File: src/rtl/adc_serial_rx.sv
// adc_serial_rx: SPI-style receiver for LTC2315-class serial ADCs.
// Generates SCK/CS_N from the system clock and captures N_CH ADCs in lockstep.
// It checks the leading-zero bits, drops the warm-up frames after each enable,
// and hands samples to the DSP chain over valid/ready with overrun detection.
//
// Ports:
//   clk, rst        system clock, async active-high reset
//   en_i            continuous conversion enable
//   sck_o, cs_n_o   serial clock / chip select shared by all ADCs
//   miso_i[N_CH]    serial data, one bit per ADC
//   data_o          samples, channel k at [k*DATA_W +: DATA_W]
//   err_o[N_CH]     leading-zero error for the sample in data_o
//   valid_o/ready_i sample handshake
//   overrun_o       sticky, a sample was overwritten before it was accepted
//   clr_ovr_i       clears overrun_o
//   busy_o          high whenever the FSM is not IDLE

// Per-channel capture: leading-zero check and data shift register.
module adc_serial_rx_lane #(
    parameter int DATA_W = 12
) (
    input  logic              clk,
    input  logic              rst,
    input  logic              i_clr,
    input  logic              i_smp,
    input  logic              i_lead,
    input  logic              i_data,
    input  logic              i_miso,
    output logic [DATA_W-1:0] o_sh,
    output logic              o_err
);
    logic [DATA_W-1:0] r_sh;
    logic              r_err;

    // The shift register needs no clear because each frame rewrites all DATA_W bits.
    always_ff @(posedge clk or posedge rst) begin
        if (rst) begin
            r_sh  <= '0;
            r_err <= 1'b0;
        end else if (i_clr) begin
            r_err <= 1'b0;
        end else if (i_smp) begin
            if (i_lead && i_miso) r_err <= 1'b1;
            if (i_data)           r_sh  <= (r_sh << 1) | DATA_W'(i_miso);
        end
    end

    assign o_sh  = r_sh;
    assign o_err = r_err;
endmodule

module adc_serial_rx #(
    parameter int DATA_W     = 12,
    parameter int N_CH       = 1,
    parameter int LEAD_ZEROS = 2,
    parameter int TRAIL_BITS = 0,
    parameter int CLK_DIV    = 2,
    parameter int QUIET_CYC  = 8,
    parameter int DISCARD    = 3
) (
    input  logic                   clk,
    input  logic                   rst,
    input  logic                   en_i,
    output logic                   sck_o,
    output logic                   cs_n_o,
    input  logic [N_CH-1:0]        miso_i,
    output logic [N_CH*DATA_W-1:0] data_o,
    output logic [N_CH-1:0]        err_o,
    output logic                   valid_o,
    input  logic                   ready_i,
    output logic                   overrun_o,
    input  logic                   clr_ovr_i,
    output logic                   busy_o
);
    localparam int BITS    = LEAD_ZEROS + DATA_W + TRAIL_BITS;
    localparam int CNT_MAX = (CLK_DIV > QUIET_CYC) ? CLK_DIV : QUIET_CYC;
    localparam int CNT_W   = $clog2(CNT_MAX + 1);
    localparam int BIT_W   = $clog2(BITS + 1);
    localparam int DISC_W  = (DISCARD < 1) ? 1 : $clog2(DISCARD + 1);

    localparam logic [CNT_W-1:0] DIV_LAST = CNT_W'(CLK_DIV - 1);
    localparam logic [CNT_W-1:0] Q_LAST   = CNT_W'(QUIET_CYC - 1);
    localparam logic [BIT_W-1:0] BIT_LAST = BIT_W'(BITS - 1);

    typedef enum logic [1:0] {S_IDLE, S_SETUP, S_SHIFT, S_QUIET} state_t;

    state_t                 r_state, w_next;
    logic [CNT_W-1:0]       r_cnt;
    logic                   r_hi;       // current SCK half-period is the high one
    logic [BIT_W-1:0]       r_bit;
    logic [DISC_W-1:0]      r_disc;
    logic [N_CH*DATA_W-1:0] r_data;
    logic [N_CH-1:0]        r_err;
    logic                   r_valid;
    logic                   r_ovr;

    logic                   w_div_end, w_q_end, w_smp, w_done, w_keep, w_clr;
    logic                   w_lead, w_dat;
    int                     w_bit_n;
    logic [N_CH-1:0][DATA_W-1:0] w_sh;
    logic [N_CH-1:0]        w_err;

    assign w_div_end = (r_cnt == DIV_LAST);
    assign w_q_end   = (r_cnt == Q_LAST);
    // MISO is captured on the edge that ends the high phase (SCK 1 -> 0).
    assign w_smp     = (r_state == S_SHIFT) && r_hi && w_div_end;
    assign w_done    = (r_state == S_SHIFT) && !r_hi && w_div_end && (r_bit == BIT_LAST);
    assign w_keep    = w_done && (int'(r_disc) >= DISCARD);
    assign w_clr     = (r_state == S_SETUP);
    assign w_bit_n   = int'(r_bit);
    assign w_lead    = (w_bit_n < LEAD_ZEROS);
    assign w_dat     = (w_bit_n >= LEAD_ZEROS) && (w_bit_n < LEAD_ZEROS + DATA_W);

    for (genvar k = 0; k < N_CH; k++) begin : g_lane
        adc_serial_rx_lane #(.DATA_W(DATA_W)) u_lane (
            .clk    (clk),
            .rst    (rst),
            .i_clr  (w_clr),
            .i_smp  (w_smp),
            .i_lead (w_lead),
            .i_data (w_dat),
            .i_miso (miso_i[k]),
            .o_sh   (w_sh[k]),
            .o_err  (w_err[k])
        );
    end

    // State register
    always_ff @(posedge clk or posedge rst) begin
        if (rst) r_state <= S_IDLE;
        else     r_state <= w_next;
    end

    // Next-state logic; en_i only matters in IDLE and at the end of QUIET.
    always_comb begin
        w_next = r_state;
        case (r_state)
            S_IDLE:  if (en_i)      w_next = S_SETUP;
            S_SETUP: if (w_div_end) w_next = S_SHIFT;
            S_SHIFT: if (w_done)    w_next = S_QUIET;
            S_QUIET: if (w_q_end)   w_next = en_i ? S_SETUP : S_IDLE;
            default:                w_next = S_IDLE;
        endcase
    end

    // Outputs decoded from state so reset forces them immediately.
    always_comb begin
        cs_n_o = 1'b1;
        sck_o  = 1'b0;
        busy_o = (r_state != S_IDLE);
        case (r_state)
            S_SETUP: cs_n_o = 1'b0;
            S_SHIFT: begin
                cs_n_o = 1'b0;
                sck_o  = r_hi;
            end
            default: ;
        endcase
    end

    // Timing counters and the discard counter
    always_ff @(posedge clk or posedge rst) begin
        if (rst) begin
            r_cnt  <= '0;
            r_hi   <= 1'b0;
            r_bit  <= '0;
            r_disc <= '0;
        end else begin
            case (r_state)
                S_IDLE: begin
                    r_cnt <= '0;
                    r_hi  <= 1'b0;
                    r_bit <= '0;
                    if (en_i) r_disc <= '0;
                end
                S_SETUP: begin
                    r_bit <= '0;
                    if (w_div_end) begin
                        r_cnt <= '0;
                        r_hi  <= 1'b1;
                    end else begin
                        r_cnt <= r_cnt + 1'b1;
                    end
                end
                S_SHIFT: begin
                    if (w_div_end) begin
                        r_cnt <= '0;
                        r_hi  <= !r_hi;
                        if (!r_hi) r_bit <= r_bit + 1'b1;
                    end else begin
                        r_cnt <= r_cnt + 1'b1;
                    end
                    if (w_done && !w_keep) r_disc <= r_disc + 1'b1;
                end
                default: begin
                    r_hi <= 1'b0;
                    if (w_q_end) r_cnt <= '0;
                    else         r_cnt <= r_cnt + 1'b1;
                end
            endcase
        end
    end

    // Sample register and handshake. A completing frame always wins over a
    // transfer, so valid stays high when both happen on one edge.
    always_ff @(posedge clk or posedge rst) begin
        if (rst) begin
            r_data  <= '0;
            r_err   <= '0;
            r_valid <= 1'b0;
            r_ovr   <= 1'b0;
        end else begin
            if (w_keep) begin
                r_data  <= w_sh;
                r_err   <= w_err;
                r_valid <= 1'b1;
            end else if (r_valid && ready_i) begin
                r_valid <= 1'b0;
            end
            if (w_keep && r_valid && !ready_i) r_ovr <= 1'b1;
            else if (clr_ovr_i)                r_ovr <= 1'b0;
        end
    end

    assign data_o    = r_data;
    assign err_o     = r_err;
    assign valid_o   = r_valid;
    assign overrun_o = r_ovr;
endmodule

File: config.mk
export PLATFORM = ihp-sg13g2
export DESIGN_NAME = adc_serial_rx
export DESIGN_NICKNAME = d
export VERILOG_FILES = /design/src/rtl/adc_serial_rx.sv
export SDC_FILE = /design/constraint.sdc
export NUM_CORES = 1
export LEC_CHECK = 0
export ABC_CLOCK_PERIOD_IN_PS = 2140
export BUFFER_PORTS_ARGS = -buffer_cell sg13g2_buf_4
export CORE_MARGIN = 18
export CORE_UTILIZATION = 61
export DETAILED_ROUTE_END_ITERATION = 10
export PLACE_DENSITY = 0.86
export SLEW_MARGIN = 5
export SYNTH_ARGS = -nofsm -noshare
export SYNTH_HDL_FRONTEND = slang
export SYNTH_SLANG_ARGS = --single-unit
File: constraint.sdc
create_clock -name clk -period 2.14 [get_ports clk]
set_input_delay 0.321 -clock clk [delete_from_list [all_inputs] [get_ports clk]]
set_output_delay 0.321 -clock clk [all_outputs]
set_load 0.01 [all_outputs]
==> results of run 1 <==
report_power, final:
| part | switching [mW] | total [mW] | internal, mW |
|---|---|---|---|
| clock network | 0.175 | 0.339 | 0.164 |
| logic | 0.0125 | 0.0242 | 0.0117 |
| registers | 0.00535 | 1.03 | 1.02 |
| total | 0.192 | 1.39 | 1.20 |
how the worst min path moves through the flow:
stage	start	end	depth (start not counted)	slack [ps]
floorplan	g_lane[0].u_lane.o_err$_DFFE_PP0P_	g_lane[0].u_lane.o_err$_DFFE_PP0P_	2	280
global placement	overrun_o$_DFFE_PP0P_	overrun_o$_DFFE_PP0P_	2	280
detailed placement	g_lane[0].u_lane.o_err$_DFFE_PP0P_	g_lane[0].u_lane.o_err$_DFFE_PP0P_	2	300
CTS	miso_i	g_lane[0].u_lane.o_sh[0]$_DFFE_PP0P_	2	290
global route	miso_i	g_lane[0].u_lane.o_sh[0]$_DFFE_PP0P_	2	280
finish	miso_i	g_lane[0].u_lane.o_sh[0]$_DFFE_PP0P_	2	300
cells by family (layout without fill, tap and decap cells):
| logic type | Yosys count | after routing | synth area share (%) |
|---|---|---|---|
| mux | 25 | 25 | 13.8 |
| flops | 41 | 41 | 61.2 |
| compound gates | 18 | 18 | 5.36 |
| xor+xnor | 5 | 5 | 2.21 |
| simple gates | 46 | 46 | 13.4 |
| buf+inv | 16 | 61 | 3.98 |
routing by layer:
metal   part of all wire (%)  track usage (%)  up-vias
Metal5                  0.31                0        -
Metal4                   2.2                0        3
Metal3                    40             8.91       27
Metal2                    58             17.1      528
Metal1                     -                -      638
cell usage in the layout (no fill, tap or decap):
cell type	count
and3_1	1
a221oi_1	1
and2_1	9
nand4_1	2
xor2_1	2
nand2b_1	4
a21o_1	2
nor2_1	4
buf_1	12
and4_1	1
nand3_1	4
or4_1	1
dfrbpq_1	41
a21oi_1	6
nor3_1	5
mux2_1	25
nor2b_2	1
nor2b_1	4
nor4_1	2
xnor2_1	3
buf_4	32
nor2_2	1
nand2_1	4
or3_1	1
o21ai_1	9
inv_1	17
nand3b_1	2
synthesized netlist by cell type:
| library cell | number | share of area, % |
|---|---|---|
| nor2b_2 | 1 | 0.39 |
| mux2_1 | 25 | 14 |
| and2_1 | 9 | 2.5 |
| nand2b_1 | 4 | 1.1 |
| nor4_1 | 2 | 0.66 |
| nand2_1 | 4 | 0.88 |
| a21o_1 | 2 | 0.77 |
| buf_4 | 2 | 0.88 |
| nor3_1 | 5 | 1.4 |
| inv_1 | 10 | 1.7 |
| or3_1 | 1 | 0.39 |
| and3_1 | 1 | 0.39 |
| nor2b_1 | 4 | 1.1 |
| nand4_1 | 2 | 0.66 |
| nand3_1 | 4 | 1.1 |
| xnor2_1 | 3 | 1.3 |
| xor2_1 | 2 | 0.88 |
| nor2_1 | 4 | 0.88 |
| o21ai_1 | 9 | 2.5 |
| buf_2 | 1 | 0.28 |
| nand3b_1 | 2 | 0.77 |
| or4_1 | 1 | 0.44 |
| buf_1 | 2 | 0.44 |
| a21oi_1 | 6 | 1.7 |
| dfrbpq_1 | 41 | 61 |
| a221oi_1 | 1 | 0.44 |
| buf_8 | 1 | 0.72 |
| and4_1 | 1 | 0.44 |
| nor2_2 | 1 | 0.33 |
layout make-up:
class / count / area share [%]
Sequential cell: 41 / 52.9
Multi-Input combinational cell: 94 / 30.1
Timing Repair Buffer: 35 / 11.1
Clock buffer: 9 / 3.44
Inverter: 10 / 1.43
Clock inverter: 7 / 1.00
metrics by stage:
stage	hold WS [ps]	instance area [um2]	setup WS, ps	instances	util [%]
floorplan	277	3280	897	151	-
global placement	280	3630	672	180	69.2
detailed placement	302	3630	645	180	69.2
CTS	292	3800	618	196	72.4
global route	279	3800	493	196	72.4
finish	299	3800	611	196	72.4
sequential cells by signal (all words and copies together), names as in the netlist:
register / cells
data_o: 12
err_o: 1
g_lane.u_lane.o_err: 1
g_lane.u_lane.o_sh: 12
overrun_o: 1
r_bit: 4
r_cnt: 4
r_disc: 2
r_hi: 1
r_state: 2
valid_o: 1
worst reg2reg max path, stage delays in order (launching register included):
cell	delay, ps
dfrbpq_1	240
or4_1	260
nor2_2	120
nand4_1	350
buf_1	250
mux2_1	180
==> summary.txt, run 1 <==
Synthesis Warnings -> 1
Core Region -> 5240 um2
Worst Tran Pin Value -> 360 ps
Final period util -> 71.5%
DR vias/cell -> 6.10
CTS root buffer -> buf_4
# diodes -> 0
Total GRT Usage -> 6.22%
status -> finished clean
critical path required time -> 2240 ps
Post-DRT Antenna Nets -> 0
die area -> 12,000 um2
CTS Sinks -> 41
critical path data arrival time -> 1630 ps
Tmin final -> 1530 ps
power consumption -> 1.39 mW
Critical Path End -> data_o[9]$_DFFE_PP0P_
Mapped Cells -> 151
pwr dens -> 366 nW/um2
DRC errors left -> 0
Max Clk Rate -> 654 MHz
top fanout value on the critical path -> 8
IO buf count -> 23
Pleak -> 119 nW
# Taps -> 0
Seq cells post-synth -> 41
Worst VDD drop -> 0.00199 V
multi-input combinational cell area -> 1140 um2
row count -> 19
max-fanout violation count -> 0
CP Capture Type -> flop
Layout area overhead -> 15.6%
Buf/Inv on CP -> 1
Max H-tree Level -> 3
R2R Setup Slk -> 610 ps
Iter 0 DRT Violations -> 85
setup violators final -> 0
Max Cap Viol -> 0
Critical-path top delay cell -> nand4_1
die height -> 109 um
kind of critical path -> reg2reg
worst hold path class -> in2reg
Layout fillers -> 215
largest net degree at the start of global routing -> 9
Mapped Area -> 3280 um2
highest cell delay on the worst timing path -> 350 ps
storage element area -> 2010 um2
Mean Syn Cell Area -> 21.7 um2
Die Width -> 109 um
nets@finish -> 197
post-synth cell types -> 29
GPL Wtd Cong -> 0.484
register area share after synthesis -> 61.2%
fraction of layout cells with a size suffix above 1 -> 17.3%
via count -> 1,196
Stages on worst setup path -> 5
Final Max Tran Viols -> 0
cts bufs inserted -> 9
first-pass GRT wire length -> 8200 um
RSZ-0062 raised after global routing -> false
Final HPWL DP -> 3660 um
vias in the first global route -> 1,248
post-cts sizing count -> 0
Clock Tree Buf Depth -> 2
later-pin clock latency in the skew report -> 220 ps
clock skew -> 4.47 ps
Worst Reg-to-Reg Cells -> 5
DRT Pass-1 Iters -> 4
ordered cell list for the critical path -> or4_1 > nor2_2 > nand4_1 > buf_1 > mux2_1
Clock transition at path regs -> 40 ps
grt ovf -> 0
setup TNS -> 0 ps
TritonCTS clock tree -> built
WL/cell -> 24.8 um
WL final -> 4860 um
FF-to-FF Start -> r_cnt[2]$_DFF_PP0_
Final Hold Viols -> 0
normalized max-slew margin -> 85.6%
initial antenna violation count -> 0
number of post-CTS setup repair buffers -> 0
WL Metal2 -> 2800 um
Metal4 WL post-DR -> 105 um
FF-to-FF End -> data_o[9]$_DFFE_PP0P_
nature of the critical path startpoint -> flop
CP delay by family, top -> simple AND/OR/NAND/NOR gates
WL Metal3 -> 1950 um
Worst Setup SP -> r_cnt[2]$_DFF_PP0_
IO Pins -> 24
Initial Util -> 62.6%
syn nets -> 157
hold_buf cts -> 0
(Power assumes the default switching activity.)
==> run 2: changes to the inputs <==
--- a/config.mk
+++ b/config.mk
@@ -5,12 +5,13 @@
 export SDC_FILE = /design/constraint.sdc
 export NUM_CORES = 1
 export LEC_CHECK = 0
-export ABC_CLOCK_PERIOD_IN_PS = 2140
+export ABC_AREA = 1
+export ABC_CLOCK_PERIOD_IN_PS = 1600
 export BUFFER_PORTS_ARGS = -buffer_cell sg13g2_buf_4
 export CORE_MARGIN = 18
-export CORE_UTILIZATION = 61
+export CORE_UTILIZATION = 57
 export DETAILED_ROUTE_END_ITERATION = 10
-export PLACE_DENSITY = 0.86
+export PLACE_DENSITY = 0.81
 export SLEW_MARGIN = 5
 export SYNTH_ARGS = -nofsm -noshare
 export SYNTH_HDL_FRONTEND = slang
==> constraint.sdc (replaced) <==
create_clock -name clk -period 1.6 [get_ports clk]
set_input_delay 0.24 -clock clk [delete_from_list [all_inputs] [get_ports clk]]
set_output_delay 0.24 -clock clk [all_outputs]
set_load 0.01 [all_outputs]
==> run 2 against run 1 <==
Net effect:
- synthesized cell count increased by 31%
- via count increased by 13%
- worst hold slack got worse by 98 ps
- sequential power increased by 34%
- sequential share of layout area decreased by 0.53 points
- critical endpoint is now cs_n_o
- highest routed layer is now Metal4
==> summary.txt, run 2 <==
status -> finished clean (unchanged)
DRT Pass-1 Iters -> 4 (unchanged)
Mapped Area -> 3390 um2 (was 3280 um2)
CP Capture Type -> output pin (was flop)
Max H-tree Level -> 3 (unchanged)
ordered cell list for the critical path -> inv_2 > nor2_1 > nor2_1 > buf_4 (was or4_1 > nor2_2 > nand4_1 > buf_1 > mux2_1)
nature of the critical path startpoint -> flop (unchanged)
CTS Sinks -> 41 (unchanged)
sequential share of power -> 73.9% (about the same)
RSZ-0062 raised after global routing -> false (unchanged)
Clock power frac -> 24.0% (was 24.4%)
Initial Util -> 58.3% (was 62.6%)
Iter 0 DRT Violations -> 44 (was 85)
switching part of the total power -> 13.7% (was 13.8%)
via count -> 1,346 (was 1,196)
Total GRT Usage -> 5.74% (was 6.22%)
Seq cells post-synth -> 41 (unchanged)
row count -> 20 (was 19)
most frequent cell after synthesis -> nand2_1 (was dfrbpq_1)
WL/cell -> 19.6 um (was 24.8 um)
Max Cap Viol -> 0 (unchanged)
Clock Tree Buf Depth -> 2 (unchanged)
pwr dens -> 485 nW/um2 (was 366 nW/um2)
NetSw -> 0.256 mW (was 0.192 mW)
Critical-path top delay cell -> dfrbpq_1 (was nand4_1)
# diodes -> 0 (unchanged)
Final Hold Viols -> 0 (unchanged)
Die Width -> 113 um (was 109 um)
max-fanout violation count -> 0 (unchanged)
Worst VDD drop -> 0.00342 V (was 0.00199 V)
first-pass GRT wire length -> 8140 um (was 8200 um)
later-pin clock latency in the skew report -> 220 ps (about the same)
clock skew -> 3.23 ps (was 4.47 ps)
Final HPWL DP -> 3690 um (was 3660 um)
WL final -> 4780 um (was 4860 um)
hold_buf cts -> 0 (unchanged)
Max Clk Rate -> 811 MHz
most used cell, CP -> nor2_1
most frequent cells in the layout -> nand2_1, dfrbpq_1, inv_1, buf_4, o21ai_1 (was dfrbpq_1, buf_4, mux2_1, inv_1, buf_1)
CTS root buffer -> buf_4 (unchanged)
kind of critical path -> reg2out (was reg2reg)
area leader, netlist -> dfrbpq_1 (unchanged)
share of the synthesized area in the top cell type -> 59.3% (was 61.2%)
Final Max Tran Viols -> 0 (unchanged)
Pleak -> 146 nW (was 119 nW)
Post-DRT Antenna Nets -> 0 (unchanged)
Comb pwr share -> 2.1% (was 1.7%)
setup TNS -> 0 ps (unchanged)
TritonCTS clock tree -> built (unchanged)
Layout area overhead -> 13.2% (was 15.6%)
DP Area -> 3670 um2 (was 3630 um2)
register area share after synthesis -> 59.3% (was 61.2%)
highest cell delay on the worst timing path -> 270 ps (was 350 ps)
GPL Wtd Cong -> 0.454 (was 0.484)
Final period util -> 77.1%
fraction of layout cells with a size suffix above 1 -> 17.6% (was 17.3%)
grt ovf -> 0 (unchanged)
FF-to-FF Start -> r_state[1]$_DFFE_PP0P_ (was r_cnt[2]$_DFF_PP0_)
number of post-CTS setup repair buffers -> 0 (unchanged)
Final Cell Area -> 3830 um2 (was 3800 um2)
post-cts sizing count -> 0 (unchanged)
Synthesis Warnings -> 1 (unchanged)
worst hold path class -> in2reg (unchanged)
initial antenna violation count -> 0 (unchanged)
# Taps -> 0 (unchanged)
R2R Setup Slk -> 450 ps (was 610 ps)
top fanout value on the critical path -> 8 (unchanged)
Buf/Inv on CP -> 2 (was 1)
die area -> 12,800 um2 (was 12,000 um2)
syn nets -> 204 (was 157)
die height -> 113 um (was 109 um)
Mean Syn Cell Area -> 17.1 um2 (was 21.7 um2)
cts bufs inserted -> 9 (unchanged)
HP Start -> miso_i (unchanged)
DR vias/cell -> 5.52 (was 6.10)
Tmin final -> 1230 ps
Layout fillers -> 290 (was 215)
DRC errors left -> 0 (unchanged)
critical path data arrival time -> 990 ps (was 1630 ps)
setup violators final -> 0 (unchanged)
Mapped Cells -> 198 (was 151)
ys flop type -> dfrbpq_1 (unchanged)
CP delay by family, top -> simple AND/OR/NAND/NOR gates (unchanged)
Worst Tran Pin Value -> 238 ps (was 360 ps)
critical path required time -> 1360 ps (was 2240 ps)
IO buf count -> 23 (unchanged)
normalized max-slew margin -> 90.5% (was 85.6%)
ranking of synthesized cells by area -> dfrbpq_1, nand2_1, o21ai_1 (was dfrbpq_1, mux2_1, and2_1)
vias in the first global route -> 1,380 (was 1,248)
largest net degree at the start of global routing -> 9 (unchanged)
internal power -> 1.60 mW (was 1.20 mW)
Post-synth top cells -> nand2_1, dfrbpq_1, o21ai_1 (was dfrbpq_1, mux2_1, inv_1)
most common cell after layout, fill and taps aside -> nand2_1 (was dfrbpq_1)
nets@finish -> 245 (was 197)
Core Region -> 5810 um2 (was 5240 um2)
post-synth cell types -> 26 (was 29)
IO Pins -> 24 (unchanged)
Worst Setup SP -> r_state[1]$_DFFE_PP0P_ (was r_cnt[2]$_DFF_PP0_)
Clock transition at path regs -> 40 ps (about the same)
-- run 2: changes by cell type after synthesis, moves of 3 or more --
| cell | change |
|---|---|
| nor2b_1 | -3 |
| o21ai_1 | +22 |
| and2_1 | -9 |
| inv_1 | +15 |
| nand3_1 | +4 |
| nor2_1 | +6 |
| nand2_1 | +39 |
| mux2_1 | -25 |
| a21oi_1 | +5 |
-- run 2: stage by stage --
| step | utilization [%] | setup slack, ps | hold slack [ps] | total power, mW | instances |
|---|---|---|---|---|---|
| finish | 66.0 | 367 | 201 | 1.86 | 244 |
| global route | 66.0 | 269 | 210 | 1.92 | 244 |
| CTS | 66.0 | 375 | 197 | 1.87 | 244 |
| detailed placement | 63.1 | 468 | 283 | 1.43 | 228 |
| global placement | 63.1 | 528 | 278 | 1.43 | 228 |
| floorplan | - | 438 | 268 | 1.41 | 198 |
-- run 2: kinds of logic after synthesis --
group	synth area share [%]
flip-flops	59.3
XOR/XNOR	0.428
AND/OR/NAND/NOR	19.3
buffers and inverters	9.05
AO/OA/AOI/OAI	11.9
-- run 2: worst paths after layout --
check                                                        to  cells after the start
hold / removal             g_lane[0].u_lane.o_sh[0]$_DFFE_PP0P_                      3
max in group asynchronous                  r_bit[0]$_DFFE_PP0P_                      4
setup reg to reg                          overrun_o$_DFFE_PP0P_                      7
hold reg to reg                           data_o[2]$_DFFE_PP0P_                      2
setup / recovery                                         cs_n_o                      4
min in group asynchronous                 data_o[4]$_DFFE_PP0P_                      2
-- run 2: power groups by stage --
| stage | Combinational (mW) | Sequential (mW) | Clock (mW) |
|---|---|---|---|
| floorplan | 0.0216 | 1.39 | 0 |
| finish | 0.0387 | 1.38 | 0.447 |
| global placement | 0.0376 | 1.39 | 0 |
| CTS | 0.0393 | 1.38 | 0.454 |
| global route | 0.0434 | 1.37 | 0.499 |
| detailed placement | 0.0388 | 1.39 | 0 |
-- run 2: worst reg2reg max path: cells and delay by family (launching register included) --
| kind | cells | stage delay [ps] |
|---|---|---|
| buf+inv | 1 | 170 |
| flops | 1 | 270 |
| compound gates | 1 | 110 |
| simple gates | 5 | 470 |
-- run 2: final cells by class --
type / count / area [um2] / share of cell area (%)
flip-flops and latches: 41 / 2010 / 52.4
multi-input cells: 124 / 1070 / 28.0
repair buffers: 36 / 430 / 11.2
inverters: 27 / 154 / 4.02
clock buffers: 9 / 131 / 3.41
clock inverters: 7 / 38.1 / 0.994
-- run 2: metal layers --
| layer | up-vias | GRT usage (%) | wire length [um] |
|---|---|---|---|
| Metal5 | - | 0 | 0 |
| Metal4 | 0 | 0 | 44 |
| Metal3 | 12 | 9.09 | 2040 |
| Metal2 | 579 | 14.6 | 2690 |
| Metal1 | 755 | - | - |
